### config.mk
export PLATFORM = ihp-sg13g2
export DESIGN_NAME = fifo_wr_arb
export DESIGN_NICKNAME = d
export VERILOG_FILES = /design/src/rtl/fifo_wr_arb.sv
export SDC_FILE = /design/constraint.sdc
export NUM_CORES = 1
export LEC_CHECK = 0
export ABC_AREA = 1
export CORE_AREA = 25 25 88 91
export CTS_CLUSTER_DIAMETER = 30
export DETAILED_ROUTE_END_ITERATION = 12
export DIE_AREA = 0 0 113 116
export DONT_BUFFER_PORTS = 1
export PLACE_DENSITY = 0.66
export SETUP_SLACK_MARGIN = 0.15
export SYNTH_ARGS = -nofsm -noshare
export SYNTH_HDL_FRONTEND = slang
export SYNTH_SLANG_ARGS = --single-unit
### constraint.sdc
create_clock -name wclk -period 1.25 [get_ports wclk]
set_input_delay 0.0625 -clock wclk [delete_from_list [all_inputs] [get_ports wclk]]
set_output_delay 0.0625 -clock wclk [all_outputs]
set_load 0.01 [all_outputs]
### src/rtl/fifo_wr_arb.sv
// Round-robin arbiter that shares one async-FIFO write port among NREQ valid/ready requesters.
// A grant lasts up to BURST accepted beats; wfull blocks the write combinationally in the same cycle.
module fifo_wr_arb #(
  parameter  int NREQ  = 4,
  parameter  int DSIZE = 8,
  parameter  int BURST = 4,
  localparam int IDW   = $clog2(NREQ)
) (
  input  logic                  wclk,
  input  logic                  wrst_n,
  input  logic [NREQ-1:0]       req_valid,
  input  logic [NREQ*DSIZE-1:0] req_data,
  output logic [NREQ-1:0]       req_ready,
  input  logic                  wfull,
  output logic                  winc,
  output logic [DSIZE-1:0]      wdata,
  output logic                  gnt_vld,
  output logic [IDW-1:0]        gnt_id
);

  localparam logic [0:0]     S_IDLE    = 1'b0;
  localparam logic [0:0]     S_GRANT   = 1'b1;
  localparam logic [IDW-1:0] LAST_IDX  = IDW'(NREQ - 1);
  localparam logic [3:0]     BCNT_LAST = 4'(BURST - 1);

  logic [0:0]     state_q,   state_d;
  logic [IDW-1:0] gnt_id_q,  gnt_id_d;
  logic [IDW-1:0] last_id_q, last_id_d;
  logic [3:0]     bcnt_q,    bcnt_d;

  logic           accept;
  logic           pick_vld;
  logic [IDW-1:0] pick_id;
  logic [IDW-1:0] cand;
  logic [DSIZE-1:0] req_data_a [NREQ];

  for (genvar g = 0; g < NREQ; g++) begin : g_unpack
    assign req_data_a[g] = req_data[g*DSIZE +: DSIZE];
  end

  // Search starts one past the last served requester and wraps at NREQ-1.
  // NOTE: every always_comb assigns defaults first so no path can infer a latch.
  always_comb begin
    cand     = last_id_q;
    pick_vld = 1'b0;
    pick_id  = '0;
    for (int k = 0; k < NREQ; k++) begin
      cand = (cand == LAST_IDX) ? '0 : cand + 1'b1;
      if (!pick_vld && req_valid[cand]) begin
        pick_vld = 1'b1;
        pick_id  = cand;
      end
    end
  end

  assign gnt_vld = (state_q == S_GRANT);
  assign gnt_id  = gnt_id_q;

  // Write-port steering; wfull reaches winc and req_ready with no register in between.
  always_comb begin
    accept    = 1'b0;
    winc      = 1'b0;
    req_ready = '0;
    wdata     = '0;
    if (state_q == S_GRANT) begin
      accept              = req_valid[gnt_id_q] & ~wfull;
      winc                = accept;
      req_ready[gnt_id_q] = ~wfull;
      wdata               = req_data_a[gnt_id_q];
    end
  end

  always_comb begin
    state_d   = state_q;
    gnt_id_d  = gnt_id_q;
    last_id_d = last_id_q;
    bcnt_d    = bcnt_q;
    case (state_q)
      S_IDLE: begin
        if (pick_vld) begin
          state_d  = S_GRANT;
          gnt_id_d = pick_id;
          bcnt_d   = '0;
        end
      end
      default: begin
        if (accept && (bcnt_q == BCNT_LAST)) begin
          state_d   = S_IDLE;
          last_id_d = gnt_id_q;
        end else if (accept) begin
          bcnt_d = bcnt_q + 4'd1;
        end else if (!req_valid[gnt_id_q]) begin
          // Requester released early; a wfull stall with valid held keeps the grant.
          state_d   = S_IDLE;
          last_id_d = gnt_id_q;
        end
      end
    endcase
  end

  // NOTE: sequential state uses non-blocking assignments so all flops sample pre-edge values.
  always_ff @(posedge wclk or negedge wrst_n) begin
    if (!wrst_n) begin
      state_q   <= S_IDLE;
      gnt_id_q  <= '0;
      last_id_q <= LAST_IDX;
      bcnt_q    <= '0;
    end else begin
      state_q   <= state_d;
      gnt_id_q  <= gnt_id_d;
      last_id_q <= last_id_d;
      bcnt_q    <= bcnt_d;
    end
  end

endmodule

# Yosys cells after proc, flatten, opt, wreduce, memory -nomap -nowiden
# Index checks and enable logic that the tools add are counted.
[totals] regBits=9 inputBits=39 output_inout_bits=16
[op_classes] add_sub_neg=5 magnitude_cmp=7 n_eq_ne=9 muxes=42 bitwise=5 n_reduce_logical=12
[ops] cell="two-way mux 8 bit" n=3
[ops] cell="two-way mux 2 bit" n=11
[ops] cell="two-way mux 4 bit" n=5
[ops] cell="binary-select mux 8 bit (select 2 bit)" n=1
[ops] cell="two-way mux 1 bit" n=16
[ops] cell="less-than comparator 2 x 3 -> 1 bit (second input constant)" n=5
[ops] cell="binary-select mux 1 bit (select 2 bit)" n=5
[ops] cell="adder 2 x 1 -> 2 bit (second input constant)" n=4
[ops] cell="equality test 2 bit (second input constant)" n=4
[ops] cell="!= test 2 x 1 -> 1 bit (second input constant)" n=3
[ops] cell="AND reduction 3 bit" n=2
[ops] cell="logical AND 1 bit" n=5
[ops] cell="adder 4 x 1 -> 4 bit (second input constant)" n=1
[ops] cell="bitwise AND 4 bit" n=1
[ops] cell="equality test 4 x 2 -> 1 bit (second input constant)" n=1
[ops] cell="greater-or-equal comparator 3 bit (second input constant)" n=1
[ops] cell="zero test 1 bit" n=3
[ops] cell="NOT 2 -> 3 bit" n=1
[ops] cell="demux 1 bit (select 2 bit)" n=1
[ops] cell="greater-or-equal comparator 2 x 1 -> 1 bit (second input constant)" n=1
[ops] cell="!= test 2 bit (second input constant)" n=1
[ops] cell="NOT 1 bit" n=2
[ops] cell="AND reduction 2 bit" n=1
[ops] cell="nonzero test 2 bit" n=1
[ops] cell="bitwise AND 1 bit" n=1

# Longest topological paths before layout
# Gate-level depths: netlist (run 1).
[logic_depth] depth_word=16 depth_mapped=12 depth_no_buf=11

# Least setup slack after synthesis (run 1)
# OpenSTA, ideal clock, no wires.
[synth_path] path_kind="register to register" from="register gnt_id_q[1], in the netlist gnt_id[1]" to="register bcnt_q[1]" setup_ps=118 arrival_time_ps=901 required_time_ps=1132 path_slack_ps=231 stages_incl_launch_ff=9 path_cell_list="dfrbpq_1 inv_4 nor2_2 a22oi_1 a21oi_2 nand2_2 nand2_2 nand2_1 nand2_1"
[synth_between] elab_chain_cells=7 elab_cells_between_ends=8
[synth_rtl] element="start: declaration" line="27" rtl="logic [IDW-1:0] gnt_id_q, gnt_id_d;"
[synth_rtl] element="start signal: assignment" line="110" rtl="gnt_id_q <= gnt_id_d;"
[synth_rtl] element="binary-select mux 1 bit (select 2 bit) (*)" line="66" rtl="accept = req_valid[gnt_id_q] & ~wfull;"
[synth_rtl] element="two-way mux 1 bit (implied by the code) (*)" line="66"
[synth_rtl] element="bitwise AND 1 bit (*)" line="66"
[synth_rtl] element="two-way mux 1 bit (*)"
[synth_rtl] element="named net winc" line="15" rtl="output logic winc,"
[synth_rtl] element="logical AND 1 bit" line="87" rtl="if (accept && (bcnt_q == BCNT_LAST)) begin"
[synth_rtl] element="!= test 2 bit (no line)"
[synth_rtl] element="AND reduction 3 bit (no line) (*)"
[synth_rtl] element="end signal: assignment" line="112" rtl="bcnt_q <= bcnt_d;"
[synth_rtl] element="end: declaration" line="29" rtl="logic [3:0] bcnt_q, bcnt_d;"
# Mark *: on every way through the listed nets, which the timed path passes. The rest lies on a longest branch. The select of a mux whose other input is x is not followed.
# A chain may end at the register's enable or synchronous reset.

# Worst setup path after layout (run 1)
[layout_path] from="register last_id_q[0]" to="register gnt_id_q[1], in the netlist gnt_id[1]"
[layout_between] elab_chain_cells=15 elab_cells_between_ends=35
[layout_rtl] element="start: declaration" line="28" rtl="logic [IDW-1:0] last_id_q, last_id_d;"
[layout_rtl] element="start signal: assignment" line="111" rtl="last_id_q <= last_id_d;"
[layout_rtl] element="adder 2 x 1 -> 2 bit or equality test 2 bit (tied branches)" line="48" rtl="cand = (cand == LAST_IDX) ? '0 : cand + 1'b1;"
[layout_rtl] element="two-way mux 2 bit (*)" line="48"
[layout_rtl] element="parallel branches: the longest is 13 deep, another holds adder 2 x 1 -> 2 bit"
# Every way passes the cells marked *. The select of a mux whose other input is x is not followed.

==> summary.md, run 1 <==
| Metric | Value |
|---|---|
| Root Driver | `buf_2` |
| CTS buffer count | `3` |
| I/O Pins | `55` |
| CP dominant cell by count | `nand2_1` |
| Setup ws final | `0.231 ns` |
| Clk sink count | `9` |
| Cell count after synthesis | `approximately 150` |
| CP peak stage delay | `around 0.21 ns` |
| Combinational Power Share | `0.603` |
| TNS Setup | `0 ns` |
| Ys Warns | `1` |
| Final Non-Filler Cells | `approximately 160` |
| CP Buf/Inv Count | `3` |
| Worst-path fanout max | `8` |
| Share of layout cells above drive strength 1 | `0.213` |
| Core region area | `around 0.0040 mm²` |
| Crit-path leading delay family | `simple AND/OR/NAND/NOR gates` |
| Startpoint types | `flop` |
| DRC viols | `0` |
| Worst hold path class | `input pin to flop` |
| Total track usage | `0.0481` |
| Required time of the critical path | `approximately 1.3 ns` |
| Post-route clock period utilization | `0.816` |
| NumNets Final | `204` |
| RSZ-0062 raised after global routing | `yes` |
| F_max | `roughly 0.98 GHz` |
| Ant diodes | `0` |
| Top cells by area, synth | `dfrbpq_1 27%, nand2_1 16%, a22oi_1 12%` |
| Die height | `116 µm` |
| FF-to-FF Start | `last_id_q[0]` |
| CP endpoint kind | `flop` |
| WHS Endpoint | `last_id_q[1]` |
| Max-fanout violation count | `1` |
| Synth top area share | `0.273` |
| Failing checks | `max-fanout violations` |
| Critical Path AT | `roughly 1.1 ns` |
| Post-synthesis average cell area | `11.1 µm²` |
| Pleak | `around 140 nW` |
| CTS tree | `done` |
| Pre-antenna DRT Iters | `4` |
| Post-place setup slack | `around 0.17 ns` |
| P_sw | `approximately 930 µW` |
| Hold_sp | `wfull` |
| H-tree depth | `1` |
| DP HPWL | `3.95 mm` |
| Final Hold Fails | `0` |
| Sequential area share after synthesis | `0.273` |
| I/O Buffers | `0` |
| # rows | `17` |
| Synth Net Count | `between 150 and 200` |
| Sw frac | `0.468` |
| Slowest cell on crit path | `dfrbpq_2` |
| WHS Path Cells | `3` |
| Final setup fails | `0` |
| Vias in the first global route | `roughly 1000` |
| Post-synthesis cell area | `0.00161 mm²` |
| Global-route wire length before repair | `just under 7 mm` |
| Synth unique cells | `20` |
| Seq cells post-synth | `9` |
| Area grow syn2layout | `11.3%` |
| Drt via density | `about 6.2` |
| Worst rel slew slack | `0.898` |
| CP Cell Sequence | `buf_8 > inv_4 > nand2_1 > nand2_1 > nand2_1 > nand2_1 > inv_1 > nand2_1 > nor2_1 > nor2_1 > nor2_1` |
| Leading post-synthesis cells by instance count | `36 x nand2_1, 21 x nor2_1, 18 x a22oi_1` |
| Critical setup path kind | `flop to flop` |
| Path depth of the worst reg2reg path | `11` |
| Most used DFF post-synth | `dfrbpq_1` |
| Top-count cell post-synth | `nand2_1` |
| Largest net degree at the start of global routing | `10` |
| Antenna-violating nets left | `0` |
| Die Width | `113 µm` |
| Gpl congestion | `0.681` |
| Power density over the cells | `1110 mW/mm²` |
| Routed len/inst | `~28 µm` |
| # fillers | `approximately 270` |
| Register area | `about 450 µm²` |
| Status | `finished with violations` |
| Slew Limit Fails | `0` |
| Initial DRC Count | `53` |
| Least-Margin Pin Slew | `between 0.2 and 0.3 ns` |
| Worst vdd ir | `approximately 6.7 mV` |
| Skew-Pair Late Insertion Delay | `about 0.15 ns` |
| Bufs on Longest Clock Path | `2` |
| GR Overflow Total | `0` |
| Placed cells | `around 150` |
| Setup slack, reg-to-reg | `~0.23 ns` |
| Clock Power Share | `0.054` |
| Die area | `0.0131 mm²` |
| Multi-input gate area | `about 0.0011 mm²` |
| Routed WL | `4.60 mm` |
| Starting density of the core | `0.403` |
| Antenna violations before repair | `0` |
| Yosys top cell by area | `dfrbpq_1` |
| Clock transition at the registers of the reported paths | `about 0.05 ns` |
| DR vias | `approximately 1000` |
| R2R Path End | `gnt_id[1]` |
| N_taps | `0` |
| Flop pwr share | `0.343` |
| Max cap viols | `0` |
| Int Power | `1.06 mW` |
| Crit path time final | `roughly 1.0 ns` |
| Fin Clk Skew | `around 0.0012 ns` |
## worst min-delay path: cells and delay by family
family / cells / cell delay (ns)
AND/OR/NAND/NOR: 1 / 0.06
AO/OA/AOI/OAI: 2 / 0.13
## area by class of cell
cell class | instances | share of cell area
multi-input cells | 118 | 0.589
flip-flops and latches | 9 | 0.250
repair buffers | 16 | 0.0817
inverters | 17 | 0.0605
clock buffers | 3 | 0.0151
clock inverters | 1 | 0.00303
## state kept, by name, summed over array words and instances (netlist names)
| name | flops |
|---|---|
| bcnt_q | 4 |
| gnt_id | 2 |
| gnt_vld | 1 |
| last_id_q | 2 |
## what timing repair did
item / in CTS / in global routing
setup buffers: 0 / 6
gates resized for setup: 0 / 17
endpoints found under the setup margin: 0 / 17
hold endpoints to repair: 0 / 9
hold buffers: 0 / 1
## per-stage QoR
step	util	hold slack, ns	instance area [µm²]	total power [mW]
2_1_floorplan	-	0.160	1610	1.50
3_3_place_gp	0.412	0.166	1650	1.72
3_5_place_dp	0.412	0.165	1650	1.76
4_1_cts	0.420	0.00200	1680	1.87
5_1_grt	0.448	0.119	1800	2.18
6_report	0.448	0.127	1800	2.00
## kinds of logic after synthesis
| logic type | Yosys count | share of synthesized area |
|---|---|---|
| AO/OA/AOI/OAI | 36 | 0.226 |
| XOR/XNOR | 2 | 0.0180 |
| buffers and inverters | 19 | 0.0866 |
| flip-flops | 9 | 0.273 |
| AND/OR/NAND/NOR | 80 | 0.397 |
## routing by layer
metal	vias to the layer above	track usage	routed length (µm)
Metal4	0	0	155
Metal3	45	0.0831	2180
Metal5	-	0	0
Metal2	438	0.112	2270
Metal1	532	-	-
## placed cells by master, fill, tap and decap left out, types with 3 or more instances in the layout
cell type  synthesis  final
nand3_1            7      7
nand2_2            7     10
a22oi_1           18     18
dfrbpq_2           0      5
buf_2              0      6
a21oi_1           11     11
inv_1             12     13
nor2_2             3      7
buf_1              1     11
o21ai_1            6      6
nor2_1            21     17
inv_2              3      3
nand2_1           36     33
dfrbpq_1           9      4
## power groups by stage
stage               Clock, mW  Combinational, mW  Sequential, mW
detailed placement          0               1.09           0.676
global placement            0               1.05           0.671
global route            0.129               1.35           0.701
finish                  0.108               1.20           0.684
floorplan                   0              0.844           0.660
CTS                     0.111               1.09           0.671
## how the worst max path moves through the flow
| stage | startpoint | end | slack [ns] | cells past startpoint |
|---|---|---|---|---|
| floorplan | gnt_id[1] | bcnt_q[1] | 0.23 | 8 |
| global placement | last_id_q[0] | bcnt_q[1] | 0.21 | 10 |
| detailed placement | last_id_q[0] | gnt_id[1] | 0.17 | 12 |
| CTS | last_id_q[0] | gnt_id[1] | 0.15 | 12 |
| global route | last_id_q[0] | gnt_id[1] | 0.12 | 11 |
| finish | last_id_q[0] | gnt_id[1] | 0.23 | 11 |
No activity file was read; power rests on OpenSTA's default activity.
==> inputs of run 2 (changes only) <==
Settings changed: ABC_AREA 1 to 0, PLACE_DENSITY 0.66 to 0.62.
Clock period 1.25 ns to 0.9 ns, I/O delays scaled along.
==> summary.md, run 2 <==
| Metric | Value |
|---|---|
| Antenna violations before repair | `0 (unchanged)` |
| Register area | `445 µm² (was 450 µm²)` |
| Largest family of logic cells by synthesized area | `multiplexers (was simple AND/OR/NAND/NOR gates)` |
| Max-fanout violation count | `0 (was 1)` |
| Vias in the first global route | `731 (was 1005)` |
| Die area | `0.0131 mm² (unchanged)` |
| DRC viols | `0 (unchanged)` |
| Critical Path AT | `1.01 ns (was 1.06 ns)` |
| Compound-Gate Fraction of Synth Area | `0.129 (was 0.226)` |
| Routed WL | `4.10 mm (was 4.60 mm)` |
| Seq cells post-synth | `9 (unchanged)` |
| GR Overflow Total | `0 (unchanged)` |
| Metal4 WL | `55 µm (was 155 µm)` |
| Clock transition at the registers of the reported paths | `0.06 ns (was 0.05 ns)` |
| Post-synthesis mux area share | `0.270 (was 0)` |
| Top-count cell post-synth | `inv_1 (was nand2_1)` |
| CP endpoint kind | `flop (unchanged)` |
| Starting density of the core | `0.351 (was 0.403)` |
| Worst rel slew slack | `0.888 (was 0.898)` |
| Sequential area share after synthesis | `0.314 (was 0.273)` |
| DP HPWL | `3.39 mm (was 3.95 mm)` |
| TNS Setup | `-0.156 ns (was 0 ns)` |
| Critical setup path kind | `flop to flop (unchanged)` |
| Ant diodes | `0 (unchanged)` |
| Largest net degree at the start of global routing | `10 (unchanged)` |
| Clk sink count | `9 (unchanged)` |
| Post-synthesis cell area | `0.00141 mm² (was 0.00161 mm²)` |
| Antenna-violating nets left | `0 (unchanged)` |
| Top cells by area, synth | `dfrbpq_1 31%, mux4_1 24%, and2_1 5.2% (was dfrbpq_1 27%, nand2_1 16%, a22oi_1 12%)` |
| Clock Power Share | `0.067 (was 0.054)` |
| Wire length on Metal2 | `2.21 mm (was 2.27 mm)` |
| Bufs on Longest Clock Path | `2 (unchanged)` |
| Least-Margin Pin Slew | `0.280 ns (was 0.257 ns)` |
| Int Power | `1.64 mW (was 1.06 mW)` |
| Initial DRC Count | `59 (was 53)` |
| Post-synthesis xor/xnor area fraction | `0 (was 0.0180)` |
| Gpl congestion | `0.571 (was 0.681)` |
| Final Hold Fails | `0 (unchanged)` |
| Die height | `116 µm (unchanged)` |
| I/O Buffers | `0 (unchanged)` |
| CP Buf/Inv Count | `1 (was 3)` |
| Pleak | `155 nW (was 143 nW)` |
| Flop pwr share | `0.337 (was 0.343)` |
| Max cap viols | `0 (unchanged)` |
| Post-layout instance area | `0.00166 mm² (was 0.00180 mm²)` |
| Power density over the cells | `1500 mW/mm² (was 1110 mW/mm²)` |
| CP Cell Sequence | `mux4_1 > buf_1 > a21oi_2 > mux2_1 (was buf_8 > inv_4 > nand2_1 > nand2_1 > nand2_1 > nand2_1 > inv_1 > nand2_1 > nor2_1 > nor2_1 > nor2_1)` |
| Combinational Power Share | `0.596 (was 0.603)` |
| Post-route clock period utilization | `1.06 (was 0.816)` |
| Post-synthesis average cell area | `16.7 µm² (was 11.1 µm²)` |
| Core region area | `0.00401 mm² (unchanged)` |
| Most used DFF post-synth | `dfrbpq_1 (unchanged)` |
| Worst-path fanout max | `3 (was 8)` |
| Synth top area share | `0.314 (was 0.273)` |
| Cell count after synthesis | `84 (was 146)` |
| DR vias | `749 (was 1015)` |
| Crit path time final | `0.952 ns (was 1.02 ns)` |
| RSZ-0062 raised after global routing | `yes (unchanged)` |
| Global-route wire length before repair | `5.83 mm (was 6.85 mm)` |
| Total track usage | `0.0421 (was 0.0481)` |
| Metal3 Wirelength | `1.84 mm (was 2.18 mm)` |
| Share of layout cells above drive strength 1 | `0.217 (was 0.213)` |
| Synth Net Count | `123 (was 185)` |
| N_taps | `0 (unchanged)` |
| Fin Clk Skew | `0.00317 ns (was 0.00117 ns)` |
| Ys Warns | `1 (unchanged)` |
| Slew Limit Fails | `0 (unchanged)` |
| Root Driver | `buf_2 (unchanged)` |
| Worst vdd ir | `7.32 mV (was 6.72 mV)` |
| Worst hold path class | `input pin to flop (unchanged)` |
| Routed len/inst | `38.7 µm (was 28.1 µm)` |
| Crit-path leading delay family | `multiplexers (was simple AND/OR/NAND/NOR gates)` |
| Multi-input gate area | `880 µm² (was 0.00106 mm²)` |
| Largest register FFs | `4 (unchanged)` |
| P_sw | `847 µW (was 935 µW)` |
| Simple-gate share of the synthesized area | `0.205 (was 0.397)` |
| Required time of the critical path | `0.96 ns (was 1.29 ns)` |
| Area grow syn2layout | `17.8% (was 11.3%)` |
| Leading cell type in the layout, fill and taps excluded | `buf_1 (was nand2_1)` |
| Largest register by flop count | `bcnt_q (unchanged)` |
| # rows | `17 (unchanged)` |
| Sw frac | `0.341 (was 0.468)` |
| Setup ws final | `-0.0522 ns (was 0.231 ns)` |
| H-tree depth | `1 (unchanged)` |
| CP peak stage delay | `0.25 ns (was 0.21 ns)` |
| Most frequent cells in the layout | `13 x buf_1, 11 x inv_1, 9 x mux4_1 (was 33 x nand2_1, 18 x a22oi_1, 17 x nor2_1)` |
| NumNets Final | `146 (was 204)` |
| Pre-antenna DRT Iters | `4 (unchanged)` |
| Slowest cell on crit path | `mux4_1 (was dfrbpq_2)` |
| Die Width | `113 µm (unchanged)` |
| # fillers | `254 (was 269)` |
| Drt via density | `7.07 (was 6.19)` |
| F_max | `1.05 GHz (was 0.981 GHz)` |
| Final setup fails | `7 (was 0)` |
| Status | `finished with violations (unchanged)` |
| Leading post-synthesis cells by instance count | `11 x inv_1, 9 x dfrbpq_1, 9 x mux4_1 (was 36 x nand2_1, 21 x nor2_1, 18 x a22oi_1)` |
| Placed inst area | `0.00146 mm² (was 0.00165 mm²)` |
| Startpoint types | `flop (unchanged)` |
| CTS buffer count | `3 (unchanged)` |
| Skew-Pair Late Insertion Delay | `0.17 ns (was 0.15 ns)` |
| Yosys top cell by area | `dfrbpq_1 (unchanged)` |
| Failing checks | `negative setup slack (was max-fanout violations)` |
| CTS tree | `done (unchanged)` |
| Synth unique cells | `24 (was 20)` |
| I/O Pins | `55 (unchanged)` |
run 2: cell count changes in the layout (fill, tap and decap cells not counted), sizes merged, moves of 6 or more:
cell | before | now
a21oi | 12 | 3
a22oi | 18 | 5
and2 | 2 | 8
buf | 18 | 25
inv | 18 | 12
mux4 | 0 | 9
nand2 | 43 | 4
nor2 | 24 | 3
run 2: per-layer routing:
layer	share of wire	vias to the layer above	track usage
Metal1	-	371	-
Metal2	0.54	361	0.109
Metal3	0.45	17	0.0638
Metal4	0.013	0	0
Metal5	0	-	0
run 2: what timing repair did:
action / CTS / global route
setup buffers: 1 / 7
hold endpoints to repair: 9 / 0
hold buffers: 1 / 0
resized for setup: 13 / 4
pin swaps: 2 / 2
endpoints found under the setup margin: 22 / 22
run 2: worst paths after layout:
kind / start / to / slack (ns) / cells after the start
worst max register to register: gnt_id[0] / last_id_q[0] / -0.05 / 4
min in group asynchronous: wrst_n / last_id_q[1] / 0.39 / 1
max in group asynchronous: wrst_n / bcnt_q[3] / 0.21 / 2
worst max-delay path: gnt_id[0] / last_id_q[0] / -0.05 / 4
worst min register to register: bcnt_q[2] / bcnt_q[2] / 0.36 / 2
worst min-delay path: req_valid[1] / gnt_vld / 0.05 / 2
run 2: area by class of cell:
cell class              count  area share
flip-flops and latches      9       0.268
multi-input cells          59       0.531
repair buffers             23       0.143
clock inverters             1     0.00329
clock buffers               3      0.0164
inverters                  11      0.0372
run 2: kinds of logic after synthesis:
| family | Yosys count |
|---|---|
| multiplexers | 11 |
| flip-flops | 9 |
| AND/OR/NAND/NOR | 31 |
| buffers and inverters | 16 |
| AO/OA/AOI/OAI | 17 |
run 2: through the flow:
step	instances	hold slack (ns)	utilization	worst slack, ns	total power [mW]
2_1_floorplan	84	0.142	-	-0.00626	1.87
5_1_grt	106	0.0462	0.413	-0.0773	2.65
3_5_place_dp	92	0.149	0.365	0.0175	2.12
3_3_place_gp	92	0.149	0.365	0.0441	2.09
4_1_cts	98	0.0475	0.395	-0.0308	2.41
6_report	106	0.0535	0.413	-0.0522	2.48
run 2: power groups by stage:
stage	registers [mW]	logic, mW	clock network [mW]
global placement	0.834	1.26	0
detailed placement	0.840	1.28	0
global route	0.852	1.61	0.191
CTS	0.839	1.40	0.167
floorplan	0.855	1.02	0
finish	0.837	1.48	0.167
==> inputs of run 3 (changes only) <==
Settings changed: ABC_AREA 0 to 1, PLACE_DENSITY 0.62 to 0.68, REMOVE_ABC_BUFFERS set to 1.
==> summary.md, run 3 (synthesis results as in run 1) <==
| Metric | Value |
|---|---|
| Largest net degree at the start of global routing | `10 (unchanged)` |
| Setup ws final | `-0.0890 ns (was -0.0522 ns)` |
| Starting density of the core | `0.403 (was 0.351)` |
| DP HPWL | `4.20 mm (was 3.39 mm)` |
| Crit path time final | `0.989 ns (was 0.952 ns)` |
| # rows | `17 (unchanged)` |
| Leading cell type in the layout, fill and taps excluded | `buf_1 (unchanged)` |
| CP endpoint kind | `flop (unchanged)` |
| Most frequent cells in the layout | `31 x buf_1, 23 x nand2_2, 20 x nand2_1 (was 13 x buf_1, 11 x inv_1, 9 x mux4_1)` |
| Routed WL | `5.14 mm (was 4.10 mm)` |
| Worst hold path class | `input pin to flop (unchanged)` |
| H-tree depth | `1 (unchanged)` |
| Antenna violations before repair | `0 (unchanged)` |
| Worst-path fanout max | `7 (was 3)` |
| Hold_sp | `wfull (was req_valid[1])` |
| Worst vdd ir | `17.4 mV (was 7.32 mV)` |
| Global-route wire length before repair | `7.68 mm (was 5.83 mm)` |
| Final Hold Fails | `0 (unchanged)` |
| Pre-antenna DRT Iters | `4 (unchanged)` |
| Pleak | `123 nW (was 155 nW)` |
| Failing checks | `negative setup slack (unchanged)` |
| Register area | `448 µm² (was 445 µm²)` |
| TNS Setup | `-0.609 ns (was -0.156 ns)` |
| Clk sink count | `9 (unchanged)` |
| Share of layout cells above drive strength 1 | `0.410 (was 0.217)` |
| Root Driver | `buf_2 (unchanged)` |
| Final core occ | `0.560 (was 0.413)` |
| WHS Endpoint | `last_id_q[1] (was gnt_vld)` |
| Gpl congestion | `0.518 (was 0.571)` |
| Die height | `116 µm (unchanged)` |
| Status | `finished with violations (unchanged)` |
| GR Overflow Total | `0 (unchanged)` |
| Largest register by flop count | `bcnt_q (unchanged)` |
| Clock transition at the registers of the reported paths | `0.06 ns (about the same)` |
| Ant diodes | `0 (unchanged)` |
| Worst rel slew slack | `0.907 (was 0.888)` |
| Setup slack, reg-to-reg | `-0.09 ns (was -0.05 ns)` |
| CTS tree | `done (unchanged)` |
| Slew Limit Fails | `0 (unchanged)` |
| Least-Margin Pin Slew | `0.234 ns (was 0.280 ns)` |
| Path depth of the worst reg2reg path | `11 (was 4)` |
| I/O Pins | `55 (unchanged)` |
| Core region area | `0.00401 mm² (unchanged)` |
| Die Width | `113 µm (unchanged)` |
| Final setup fails | `12 (was 7)` |
| Bufs on Longest Clock Path | `2 (unchanged)` |
| NumNets Final | `235 (was 146)` |
| # fillers | `241 (was 254)` |
| N_taps | `0 (unchanged)` |
| I/O Buffers | `0 (unchanged)` |
| Total track usage | `0.0535 (was 0.0421)` |
| Max-fanout violation count | `0 (unchanged)` |
| DR vias | `1135 (was 749)` |
| Largest register FFs | `4 (unchanged)` |
| CTS buffer count | `3 (unchanged)` |
| Initial DRC Count | `43 (was 59)` |
| RSZ-0062 raised after global routing | `yes (unchanged)` |
| Max cap viols | `0 (unchanged)` |
| Antenna-violating nets left | `0 (unchanged)` |
| Startpoint types | `flop (unchanged)` |
| Post-route clock period utilization | `1.10 (was 1.06)` |
| Post-place setup slack | `-0.113 ns (was 0.0175 ns)` |
| Area grow syn2layout | `39.0% (was 17.8%)` |
| Skew-Pair Late Insertion Delay | `0.16 ns (was 0.17 ns)` |
| Required time of the critical path | `0.95 ns (was 0.96 ns)` |
| Power density over the cells | `1540 mW/mm² (was 1500 mW/mm²)` |
| F_max | `1.01 GHz (was 1.05 GHz)` |
| WHS Path Cells | `3 (was 2)` |
| R2R Path End | `gnt_id[0] (was last_id_q[0])` |
| Multi-input gate area | `0.00118 mm² (was 880 µm²)` |
| FF-to-FF Start | `last_id_q[0] (was gnt_id[0])` |
| Critical setup path kind | `flop to flop (unchanged)` |
| Critical Path AT | `1.04 ns (was 1.01 ns)` |
| Vias in the first global route | `1081 (was 731)` |
| Drt via density | `5.82 (was 7.07)` |
| DRC viols | `0 (unchanged)` |
| Die area | `0.0131 mm² (unchanged)` |
| Routed len/inst | `26.4 µm (was 38.7 µm)` |
| Fin Clk Skew | `0.00246 ns (was 0.00317 ns)` |
| Crit path launch | `last_id_q[0] (was gnt_id[0])` |
[run 3: report_power, final]
group | internal [mW] | total, mW | switching, mW
Sequential | 0.799 | 0.914 | 0.115
Clock | 0.0698 | 0.167 | 0.0973
Combinational | 1.02 | 2.37 | 1.35
Total | 1.89 | 3.45 | 1.56
[run 3: what timing repair did]
item,4_1_cts,5_1_grt
resized for setup,55,11
setup buffers,4,6
setup endpoints to repair,22,22
hold endpoints to repair,9,0
hold buffers,1,0
pin swaps,16,5
[run 3: layout make-up]
cell class	instances	area share
clock buffers	3	0.0121
clock inverters	1	0.00243
inverters	17	0.0550
multi-input cells	118	0.528
flip-flops and latches	9	0.200
repair buffers	47	0.203
[run 3: per-layer routing]
metal   GRT usage  up-vias  wire (µm)
Metal4          0        2        320
Metal2      0.161      490       3280
Metal1          -      589          -
Metal3     0.0627       54       1530
Metal5          0        -         11
[run 3: worst max path at each step]
stage | cells past startpoint | to | slack, ns
floorplan | 8 | bcnt_q[1] | -0.12
global placement | 11 | gnt_id[1] | -0.07
detailed placement | 11 | gnt_id[1] | -0.11
CTS | 9 | gnt_id[1] | -0.09
global route | 11 | gnt_id[0] | -0.19
finish | 11 | gnt_id[0] | -0.09
[run 3: metrics by stage]
| stage | cells | total power, mW | hold WS (ns) | instance area [µm²] |
|---|---|---|---|---|
| 6_report | 195 | 3.45 | 0.113 | 2240 |
| 5_1_grt | 195 | 3.74 | 0.126 | 2240 |
| 4_1_cts | 188 | 3.32 | 0.0911 | 2150 |
| 3_5_place_dp | 179 | 2.69 | 0.147 | 1850 |
| 3_3_place_gp | 179 | 2.61 | 0.147 | 1850 |
| 2_1_floorplan | 144 | 2.03 | 0.142 | 1580 |
[run 3: worst max-delay path, cell delays in order, from the launching register on]
cell and delay [ns]:
dfrbpq_2 0.20, buf_8 0.09, inv_8 0.03, nor2_2 0.03, nor2_2 0.07, nor2_2 0.05
buf_1 0.07, nor2_2 0.07, nand2_1 0.06, nand3_1 0.05, nand3_1 0.09, nand2_1 0.05
